### src/rtl/bram_arb_pkg.sv
// Shared definitions for the frame/scratch BRAM arbiter and the display
// buffer updater: FSM state encoding, read-owner encoding, default bus
// widths and a counter-width helper.
package bram_arb_pkg;

    // Arbiter FSM states: open arbitration or updater-held lock.
    typedef enum logic {
        S_OPEN = 1'b0,
        S_LOCK = 1'b1
    } state_t;

    // Owner tag carried with an issued read so the data returns to the right port.
    typedef enum logic {
        OWN_P0 = 1'b0,
        OWN_P1 = 1'b1
    } owner_t;

    // Default BRAM geometry, shared with the display buffer updater.
    localparam int BRAM_ADDR_W = 16;
    localparam int BRAM_DATA_W = 1;

    // Width of a counter that must hold 0..max without wrapping.
    function automatic int cnt_w(input int max);
        return (max < 1) ? 1 : $clog2(max + 1);
    endfunction

endpackage

### src/rtl/bram_arb_rdpipe.sv
// One-stage read-return register. Remembers whether a read was issued last
// cycle and which port issued it, then steers the BRAM's registered dout to
// that port. Reset drops any read still in flight.
module bram_arb_rdpipe
    import bram_arb_pkg::*;
#(
    parameter int DATA_W = BRAM_DATA_W
) (
    input  logic              clk,
    input  logic              rst,
    input  logic              rd_issue,
    input  owner_t            rd_owner,
    input  logic [DATA_W-1:0] mem_dout,
    output logic              p0_rvalid,
    output logic [DATA_W-1:0] p0_rdata,
    output logic              p1_rvalid,
    output logic [DATA_W-1:0] p1_rdata
);

    logic   issued_q;
    owner_t owner_q;

    // Capture the read-issued flag and its owner tag for the next cycle.
    always_ff @(posedge clk) begin
        if (rst) begin
            issued_q <= 1'b0;
            owner_q  <= OWN_P0;
        end else begin
            issued_q <= rd_issue;
            owner_q  <= rd_owner;
        end
    end

    // A reset in the return cycle suppresses the return as well.
    assign p0_rvalid = issued_q && (owner_q == OWN_P0) && !rst;
    assign p1_rvalid = issued_q && (owner_q == OWN_P1) && !rst;
    assign p0_rdata  = p0_rvalid ? mem_dout : '0;
    assign p1_rdata  = p1_rvalid ? mem_dout : '0;

endmodule

### src/rtl/bram_arb.sv
// Two-requester arbiter for the shared single-port frame/scratch BRAM.
// p0 = display fetch (read only, latency-critical), p1 = game/buffer updater
// (reads, writes, locked read-modify-write bursts).
//
// Handshake: a requester raises req with addr/we/din stable and holds them
// until gnt; gnt is combinational and the access happens in the gnt cycle.
// A granted read returns rvalid/rdata exactly one cycle later. Writes never
// return rvalid. At most one gnt is high per cycle.
//
// Build option BRAM_ARB_RR_EN: open arbitration becomes strict round-robin
// (last-granted port loses a tie) and the starvation counter is removed.
// Default build: p0 priority with a starvation guard for p1.
module bram_arb
    import bram_arb_pkg::*;
#(
    parameter int ADDR_W     = BRAM_ADDR_W,
    parameter int DATA_W     = BRAM_DATA_W,
    parameter int STARVE_MAX = 4,
    parameter int LOCK_MAX   = 32
) (
    input  logic              clk,
    input  logic              rst,
    input  logic              p0_req,
    input  logic [ADDR_W-1:0] p0_addr,
    output logic              p0_gnt,
    output logic              p0_rvalid,
    output logic [DATA_W-1:0] p0_rdata,
    input  logic              p1_req,
    input  logic              p1_we,
    input  logic [ADDR_W-1:0] p1_addr,
    input  logic [DATA_W-1:0] p1_din,
    input  logic              p1_lock,
    output logic              p1_gnt,
    output logic              p1_rvalid,
    output logic [DATA_W-1:0] p1_rdata,
    output logic              lock_abort,
    output logic [ADDR_W-1:0] mem_addr,
    output logic [DATA_W-1:0] mem_din,
    output logic              mem_we,
    input  logic [DATA_W-1:0] mem_dout,
    output state_t            dbg_state
);

    localparam int LW = cnt_w(LOCK_MAX);

    state_t            state;
    logic [LW-1:0]     lock_cnt;
    logic [ADDR_W-1:0] addr_q;
    logic [DATA_W-1:0] din_q;
    logic              arb_open;
    logic              lock_expire;
    logic              p1_first;

`ifdef BRAM_ARB_RR_EN
    owner_t last_q;

    // Remember the last granted port so it loses the next tie.
    always_ff @(posedge clk) begin
        if (rst) begin
            last_q <= OWN_P1;
        end else if (p0_gnt) begin
            last_q <= OWN_P0;
        end else if (p1_gnt) begin
            last_q <= OWN_P1;
        end
    end
`else
    localparam int SW = cnt_w(STARVE_MAX);
    logic [SW-1:0] starve_cnt;

    // Count consecutive denied p1 cycles, saturating; any p1 grant clears it.
    always_ff @(posedge clk) begin
        if (rst) begin
            starve_cnt <= '0;
        end else if (p1_gnt) begin
            starve_cnt <= '0;
        end else if (p1_req && (starve_cnt != SW'(STARVE_MAX))) begin
            starve_cnt <= starve_cnt + 1'b1;
        end
    end
`endif

    // Grant decision: open arbitration, lock ownership, or forced lock release.
    always_comb begin
        p0_gnt      = 1'b0;
        p1_gnt      = 1'b0;
        lock_abort  = 1'b0;
        // Dropping p1_lock makes the exit cycle an ordinary open cycle.
        arb_open    = (state == S_OPEN) || !p1_lock;
        lock_expire = (state == S_LOCK) && p1_lock && (lock_cnt == LW'(LOCK_MAX - 1));
`ifdef BRAM_ARB_RR_EN
        p1_first    = (last_q == OWN_P0);
`else
        p1_first    = (starve_cnt == SW'(STARVE_MAX));
`endif
        if (!rst) begin
            if (arb_open) begin
                if (p1_req && (p1_first || !p0_req)) begin
                    p1_gnt = 1'b1;
                end else begin
                    p0_gnt = p0_req;
                end
            end else if (lock_expire) begin
                // p1 is denied on the release cycle so p0 gets in immediately.
                lock_abort = 1'b1;
                p0_gnt     = p0_req;
            end else begin
                p1_gnt = p1_req;
            end
        end
    end

    // BRAM bus follows the granted port; idle cycles hold the last address.
    assign mem_addr = p0_gnt ? p0_addr : (p1_gnt ? p1_addr : addr_q);
    assign mem_din  = p1_gnt ? p1_din : din_q;
    assign mem_we   = p1_gnt && p1_we;

    // Hold the last driven address/data for idle cycles.
    always_ff @(posedge clk) begin
        if (rst) begin
            addr_q <= '0;
            din_q  <= '0;
        end else begin
            addr_q <= mem_addr;
            din_q  <= mem_din;
        end
    end

    // Lock FSM: enter on a locked p1 grant, leave when the lock drops or expires.
    always_ff @(posedge clk) begin
        if (rst) begin
            state    <= S_OPEN;
            lock_cnt <= '0;
        end else begin
            case (state)
                S_OPEN: begin
                    if (p1_gnt && p1_lock) begin
                        state    <= S_LOCK;
                        lock_cnt <= '0;
                    end
                end
                S_LOCK: begin
                    if (!p1_lock || lock_expire) begin
                        state    <= S_OPEN;
                        lock_cnt <= '0;
                    end else if (lock_cnt != LW'(LOCK_MAX - 1)) begin
                        lock_cnt <= lock_cnt + 1'b1;
                    end
                end
                default: begin
                    state    <= S_OPEN;
                    lock_cnt <= '0;
                end
            endcase
        end
    end

    assign dbg_state = state;

    bram_arb_rdpipe #(
        .DATA_W (DATA_W)
    ) u_rdpipe (
        .clk       (clk),
        .rst       (rst),
        .rd_issue  (p0_gnt || (p1_gnt && !p1_we)),
        .rd_owner  (p1_gnt ? OWN_P1 : OWN_P0),
        .mem_dout  (mem_dout),
        .p0_rvalid (p0_rvalid),
        .p0_rdata  (p0_rdata),
        .p1_rvalid (p1_rvalid),
        .p1_rdata  (p1_rdata)
    );

endmodule

### config.mk
export PLATFORM = ihp-sg13g2
export DESIGN_NAME = bram_arb
export DESIGN_NICKNAME = d
export VERILOG_FILES = /design/src/rtl/bram_arb_pkg.sv /design/src/rtl/bram_arb_rdpipe.sv /design/src/rtl/bram_arb.sv
export SDC_FILE = /design/constraint.sdc
export NUM_CORES = 1
export LEC_CHECK = 0
export BUFFER_PORTS_ARGS = -buffer_cell sg13g2_buf_1
export CORE_UTILIZATION = 47
export DETAILED_ROUTE_END_ITERATION = 6
export PLACE_DENSITY = 0.73
export SYNTH_ARGS = -nofsm -noshare
export SYNTH_HDL_FRONTEND = slang
export SYNTH_HIERARCHICAL = 1
export SYNTH_SLANG_ARGS = --single-unit
### constraint.sdc
create_clock -name clk -period 1.5 [get_ports clk]
set_clock_uncertainty 0.05 [all_clocks]
set_input_delay 0.075 -clock clk [delete_from_list [all_inputs] [get_ports clk]]
set_output_delay 0.075 -clock clk [all_outputs]
set_load 0.02 [all_outputs]
; ---- Word level (Yosys, flattened, before mapping)
; Index checks and enable logic that the tools add are counted.
[totals]
register_bits = 29
latch_bits = 0
ram_bits = 0
mem_bits_ro = 0
input_bits = 40
wordCells = 62
mem_count = 0
[classes]
add_sub_neg = 2
n_mul = 0
div_mod_pow = 0
n_lt_le_gt_ge = 0
eq_ne = 6
n_shift = 0
n_mux = 24
n_bitwise = 2
n_reduce_logical = 21
[op_table]
columns = cell, n
row1 = $mux 16, 2
row2 = $mux 6, 3
row3 = $mux 1, 17
row4 = $pmux 6 s2, 1
row5 = $logic_and 1x1->1, 11
row6 = $add 6x1->6 const B, 1
row7 = $eq 6x5->1 const B, 1
row8 = $ne 6x5->1 const B, 1
row9 = $logic_not 1->1, 4
row10 = $logic_or 1x1->1, 4
row11 = $add 3x1->3 const B, 1
row12 = $eq 3x3->1 const B, 1
row13 = $ne 3x1->1 const B, 1
row14 = $ne 3x3->1 const B, 1
row15 = $ne 2x1->1 const B, 1
row16 = $not 1->1, 2
row17 = $pmux 1 s2, 1
row18 = $reduce_and 2->1, 1
row19 = $reduce_or 2->1, 1

; ---- Longest topological paths before layout
; Gate-level depths: netlist of run 1.
[depth]
ltp_word = 9
mapped_depth = 10

; ---- Hierarchy
; The synthesis of run 1 kept the hierarchy.
[modules_own_cells]
columns = module, instances, cells_per_inst, area_per_inst_um2
row1 = bram_arb, 1, 207, 2971.8
row2 = bram_arb_rdpipe, 1, 12, 188.7

; ---- Least setup slack after synthesis of run 1
; Ideal clock, no wire load.
[synth_timing]
kind = register -> register
from = register state, in the netlist dbg_state
to = register din_q
setup_ps = 125
arrival_ps = 1246
t_required_ps = 1325
slack_ps = 80
stages_incl_launch_ff = 9
n_path_buf = 2
path_cell_list = dfrbpq_1 > buf_4 > nand2_1 > nor3_2 > or3_1 > buf_8 > inv_2 > mux2_1 > nor2b_1
[synth_between]
elab_chain_cells = 6
word_cells_on_any_way = 8
cone_classes = mux: 4 / bitwise: 1 / reduce/logical: 3
[synth_lines]
columns = item, line_no
row1 = from (decl), bram_arb.sv:46  ; state_t state;
row2 = from (signal assigned), bram_arb.sv:132  ; state <= S_OPEN;
row3 = from (signal assigned), bram_arb.sv:138  ; state <= S_LOCK;
row4 = from (signal assigned), bram_arb.sv:144  ; state <= S_OPEN;
row5 = $logic_and 1x1->1 (2 in a row), bram_arb.sv:90  ; lock_expire = (state == S_LOCK) && p1_lock && (lock_cnt == LW'(LOCK_MAX - 1));
row6 = $mux 1, bram_arb.sv:103  ; end else if (lock_expire) begin
row7 = $mux 1 (*), bram_arb.sv:97  ; if (arb_open) begin
row8 = $mux 1 (*), bram_arb.sv:96  ; if (!rst) begin
row9 = named net p1_gnt, bram_arb.sv:33  ; output logic p1_gnt,
row10 = $mux 1 (*), bram_arb.sv:115  ; assign mem_din = p1_gnt ? p1_din : din_q;
row11 = named net mem_din, bram_arb.sv:38  ; output logic [DATA_W-1:0] mem_din,
row12 = to (signal assigned), bram_arb.sv:125  ; din_q <= mem_din;
row13 = to (decl), bram_arb.sv:49  ; logic [DATA_W-1:0] din_q;
; Mark *: on every way through the listed nets, which the timed path passes. The rest lies on a longest branch.
; A chain may end at the register's enable or synchronous reset.

; ---- Worst setup path in the final report of run 1
[layout_timing]
from = register lock_cnt[2]
to = output mem_addr[13]
[layout_between]
elab_chain_cells = 7
word_cells_on_any_way = 10
cone_classes = eq/ne: 1 / mux: 8 / reduce/logical: 1
[layout_lines]
columns = item, line_no
row1 = from (decl), bram_arb.sv:47  ; logic [LW-1:0] lock_cnt;
row2 = from (signal assigned), bram_arb.sv:147  ; lock_cnt <= lock_cnt + 1'b1;
row3 = $eq 6x5->1 (*), bram_arb.sv:90
row4 = $logic_and 1x1->1 (*), bram_arb.sv:90
row5 = $mux 1, bram_arb.sv:103
row6 = $mux 1, bram_arb.sv:97
row7 = $mux 1, bram_arb.sv:96
row8 = $mux 16, bram_arb.sv:114  ; assign mem_addr = p0_gnt ? p0_addr : (p1_gnt ? p1_addr : addr_q);
row9 = $mux 16 (*), bram_arb.sv:114
row10 = to (decl), bram_arb.sv:37  ; output logic [ADDR_W-1:0] mem_addr,
; Every way passes the cells marked *; elsewhere a longest branch is shown, timed or not.

==> impl_metrics.toml, run 1 <==
[timing]
max_clock_freq_ghz = 0.650
slew_viol_final = 0
setup-tns-final_ps = -343
timing.final.ws_setup_ps = -38.7
period_minus_slack_ps = 1540
drv_fanout = 0
hold_viol_final = 0
worstMarginPinSlew_ps = 197
grt_setup_unrepaired = "true"
finalSetupViolations = 16
fin_crit_sh_pct = 103
timing.hold.ws_ps = 2.81
slew_headroom_pct = 92.1

[clocking]
cts_root_buf = "buf_4"
cts.sinks = 29
cts_tree = "built"
cts_buffers = 9
clk_latency_ps = 220
htree_levels = 3
path_clk_slew_ps = 40
clockBufferDepth = 2

[power_and_ir_drop]
power_density_nw_per_um2 = 401
p_leak_nw = 143
irDropWorstVdd_v = 0.00532

[floorplan]
die_area_um2 = 13700
core_area_um2 = 6480
die_h_um = 117
die_x_um = 117
io_pins = 66
num_rows = 21
initial_core_util_pct = 48.8
nWellTaps = 0

[routing]
ant_nets = 0
drt-pass1-iter-count = 4
drc = 0
wirelength_um = 7440
via_per_inst = 5.13
wire_per_inst_um = 20.4
vias = 1869
drtIter0Drc = 171

[place]
gp_congestion = 0.535
io_buffers = 65
dpl.cell_count = 317
dpl-instance-area_um2 = 3840
place_hpwl_um = 5480

[run]
maxCapViolCount = 0

[worst_setup_path]
worst_r2r_path_depth = 12
crit_start = "lock_cnt[2]$_SDFFE_PP0P_"
cp-end-kind = "output pin"
crit_fanout = 7
critPathArrivalTime_ps = 1410
critPathLaunchType = "flip-flop"
path_class = "reg2out"
rr_startpoint = "lock_cnt[2]$_SDFFE_PP0P_"
cp.required_ps = 1370

[final_layout]
num_antenna_cells = 0
nFillCells = 347
fin_cells = 364
area_delta_synth_final_pct = 42.8
final_util_pct = 69.7
drive_gt1_share_pct = 18.7
nets = 403
final_area_um2 = 4510

[synthesis]
ys_types = 29
yosys-top-cells-area = "dfrbpq_1 45%, nor3_1 11%, nor2_1 9.9%"
synth_commonest_cells = "43 x nor2_1, 39 x nor3_1, 29 x dfrbpq_1"
synth.most_common_cell = "nor2_1"
ys.warnings.count = 4
syn_area_um2 = 3160
synthCells = 219
ys.flop_type = "dfrbpq_1"
synth_top_area_share_pct = 45.0
yosysSeqAreaShare_pct = 45.0
ys_ff_latch = 29
yosys.area.top_type = "dfrbpq_1"
avgSynthCellArea_um2 = 14.4

[global_route]
antenna_found_initial = 0
grt_pass1_vias = 1975
grt_pass1_wl_um = 11800
grt-ovfl-total = 0
grt_max_degree = 9
grtUsageTotal_pct = 7.60

[run_status]
status = "finished, violations left"
violations = "negative setup slack"

[min_path]
hold_depth = 3
hold_path_class = "in2reg"
hp-start = "p0_addr[4]"
## where the power goes
part | internal (mW) | switching (mW)
Combinational | 0.133 | 0.159
Clock | 0.225 | 0.188
Sequential | 1.10 | 0.00918
## placed cells by master, fill, tap and decap left out, drive strengths merged, types with 5 or more instances in the layout
cell type,instances
a221oi,17
a22oi,6
dlygate4sd3,10
xnor2,5
buf,121
nor2,43
dfrbpq,29
inv,29
tiehi,29
nor2b,10
nor3,40
## what timing repair did
action,4_1_cts,5_1_grt
setup endpoints to repair,16,21
setup buffers,19,6
gates resized for setup,44,14
pin swaps,26,3
hold buffers,3,7
hold endpoints to repair,3,7
## worst max-delay path: stages, from the launching register on
cell and delay (ps):
dfrbpq_2 200, nand4_1 120, buf_2 120, o21ai_1 100, nand3_1 170, inv_2 80, buf_4 120, a221oi_1 60
nor2_1 100, buf_2 120
## worst paths after layout
check	slack, ps	endpoint
max reg2reg	-20	addr_q[3]$_SDFF_PP0_
max	-40	mem_addr[13]
min	3	addr_q[4]$_SDFF_PP0_
min reg2reg	240	lock_cnt[5]$_SDFFE_PP0P_
## kinds of logic (layout without fill, tap and decap cells)
| logic type | count (synthesis) | in the layout | share of synthesized area (%) |
|---|---|---|---|
| and+or+nand+nor | 112 | 112 | 30.4 |
| buffers and inverters | 42 | 160 | 9.64 |
| DFF | 29 | 29 | 45.0 |
| AOI/OAI and AO/OA | 26 | 26 | 10.7 |
| xor gates and xnor gates | 7 | 7 | 3.21 |
| other | 2 | 29 | 0.459 |
| muxes | 1 | 1 | 0.574 |
## per-layer routing
| layer | vias up | wire length (um) | track usage [%] |
|---|---|---|---|
| Metal3 | 54 | 3160 | 11.8 |
| Metal2 | 790 | 3920 | 19.5 |
| Metal1 | 1025 | - | - |
| Metal4 | 0 | 363 | 0 |
| Metal5 | - | 0 | 0 |
## area by class of cell
cell class                 instances  area, um^2  area share (%)
multi-input combinational        146        1470            32.6
sequential                        29        1430            31.8
timing repair buffer             122        1100            24.4
tie                               29         210            4.66
inverter                          26         149            3.30
clock buffer                       9         131            2.89
clock inverter                     3        16.3           0.362
## metrics by stage
stage | setup slack [ps] | power [mW]
6_report | -38.7 | 1.81
5_1_grt | -214 | 1.90
4_1_cts | 5.63 | 1.80
3_5_place_dp | 48.5 | 1.34
3_3_place_gp | 77.6 | 1.34
2_1_floorplan | 79.5 | 1.26
## sequential cells by signal, indices dropped and copies added, names as in the netlist
register	flops
addr_q	16
lock_cnt	6
starve_cnt	3
dbg_state	1
din_q	1
u_rdpipe/issued_q	1
u_rdpipe/owner_q	1
(Power assumes the default switching activity.)
==> inputs of run 2 (changes only) <==
--- a/config.mk
+++ b/config.mk
@@ -9,6 +9,7 @@
 export CORE_UTILIZATION = 47
 export DETAILED_ROUTE_END_ITERATION = 6
 export PLACE_DENSITY = 0.73
+export RECOVER_POWER = 25
 export SYNTH_ARGS = -nofsm -noshare
 export SYNTH_HDL_FRONTEND = slang
 export SYNTH_HIERARCHICAL = 1
==> impl_metrics.toml, run 2 (synthesized netlist as in run 1, its figures left out) <==
[worst_setup_path]
critPathMostFrequentCell = "a221oi_1"
slowest_delay_ps = 260
cp-end-kind = "output pin"
crit_start = "dbg_state$_SDFF_PP0_"
critPathLaunchType = "flip-flop"
path_cells = "a221oi_1, buf_1, or3_1, buf_8, a221oi_1, nor2_1, buf_2"
crit_slowest_cell = "dfrbpq_1"
rr_startpoint = "dbg_state$_SDFF_PP0_"
cp.required_ps = 1370
critPathArrivalTime_ps = 1440
cp.buffers_inverters = 3
crit_fanout = 8
crit_family = "buffers and inverters"
path_class = "reg2out"

[place]
dpl.cell_count = 317
place_hpwl_um = 5480
io_buffers = 65
gp_congestion = 0.535
dp_slack_ps = 48.5

[routing]
drtIter0Drc = 180
drt-pass1-iter-count = 4
drc = 0
via_per_inst = 5.13
ant_nets = 0
wire_per_inst_um = 20.5
vias = 1869
wirelength_um = 7450

[global_route]
grt_pass1_vias = 1975
grt_pass1_wl_um = 11800
grt-ovfl-total = 0
grtUsageTotal_pct = 7.60
grt_max_degree = 9
antenna_found_initial = 0

[run_status]
status = "finished, violations left"
violations = "negative setup slack"

[floorplan]
core_area_um2 = 6480
nWellTaps = 0
num_rows = 21
die_area_um2 = 13700
die_h_um = 117
die_x_um = 117
initial_core_util_pct = 48.8
io_pins = 66

[timing]
period_minus_slack_ps = 1560
drv_fanout = 0
timing.hold.ws_ps = 0.0208
slew_headroom_pct = 92.1
timing.final.ws_setup_ps = -61.9
finalSetupViolations = 18
slew_viol_final = 0
max_clock_freq_ghz = 0.640
grt_setup_unrepaired = "true"
hold_viol_final = 0
setup-tns-final_ps = -570
worstMarginPinSlew_ps = 198
fin_crit_sh_pct = 104

[power_and_ir_drop]
switching_share_pct = 19.8
p_leak_nw = 143
p_int_mw = 1.45
p_clk_share_pct = 22.9
power.switching_mw = 0.358
p_seq_share_pct = 61.0
combinationalPowerShare_pct = 16.1
power_density_nw_per_um2 = 402
irDropWorstVdd_v = 0.00532
total_power_mw = 1.81

[clocking]
clk_latency_ps = 220
htree_levels = 3
path_clk_slew_ps = 40
cts.sinks = 29
clockBufferDepth = 2
cts_tree = "built"
cts_buffers = 9
cts_root_buf = "buf_4"

[final_layout]
nets = 403
drive_gt1_share_pct = 17.9
nFillCells = 349
top_regs = "addr_q (16), lock_cnt (6), starve_cnt (3)"
area_delta_synth_final_pct = 42.6
largest_register_ffs = 16
final_common_cell = "buf_1"
num_antenna_cells = 0
layout_common_cells = "80 x buf_1, 39 x nor3_1, 30 x nor2_1"
fin_cells = 364
largest-register = "addr_q"

[min_path]
hp-start = "p0_addr[4]"
hold_path_class = "in2reg"

[run]
maxCapViolCount = 0
-- run 2: cell count changes in the layout (fill, tap and decap cells not counted) --
cell,previous run,this run
dfrbpq_1,22,23
buf_2,24,23
nor2b_1,7,8
nor2b_2,3,2
dfrbpq_2,7,6
buf_1,79,80
-- run 2: what timing repair did --
action	in CTS	in global routing
setup buffers	19	6
hold endpoints to repair	3	7
pin swaps	26	3
hold buffers	3	7
gates resized for setup	44	14
endpoints found under the setup margin	16	21
-- run 2: per-layer routing --
metal	up-vias	wire length, um	track usage (%)
Metal1	1025	-	-
Metal2	791	3950	19.5
Metal3	53	3160	11.8
Metal4	0	338	0
Metal5	-	0	0
-- run 2: worst min-delay path, cell delays in order --
cell and delay, ps:
buf_1 60, nor2_2 60, nor3_1 30
-- run 2: through the flow --
step	instance area (um^2)	util, %
finish	4510	69.6
global route	4510	69.6
CTS	4300	66.4
detailed placement	3840	59.3
global placement	3840	59.3
floorplan	3360	-
-- run 2: layout make-up --
| cell class | instances | area, um^2 | area share [%] |
|---|---|---|---|
| Multi-Input combinational cell | 146 | 1470 | 32.6 |
| Clock inverter | 3 | 16.3 | 0.362 |
| Clock buffer | 9 | 131 | 2.90 |
| Inverter | 26 | 149 | 3.30 |
| Tie cell | 29 | 210 | 4.67 |
| Sequential cell | 29 | 1430 | 31.8 |
| Timing Repair Buffer | 122 | 1100 | 24.4 |
-- run 2: final timing paths --
| kind | to | slack (ps) | depth (start not counted) |
|---|---|---|---|
| max | mem_addr[13] | -60 | 7 |
| min | addr_q[4]$_SDFF_PP0_ | 0.02 | 3 |
| max reg2reg | addr_q[3]$_SDFF_PP0_ | -30 | 10 |
| min reg2reg | lock_cnt[5]$_SDFFE_PP0P_ | 240 | 2 |
-- run 2: power groups by stage --
stage          Clock, mW  Combinational, mW  Sequential, mW
3_5_place_dp           0              0.227            1.11
3_3_place_gp           0              0.224            1.11
4_1_cts            0.429              0.269            1.10
5_1_grt            0.464              0.326            1.11
6_report           0.415              0.292            1.10
2_1_floorplan          0              0.148            1.11
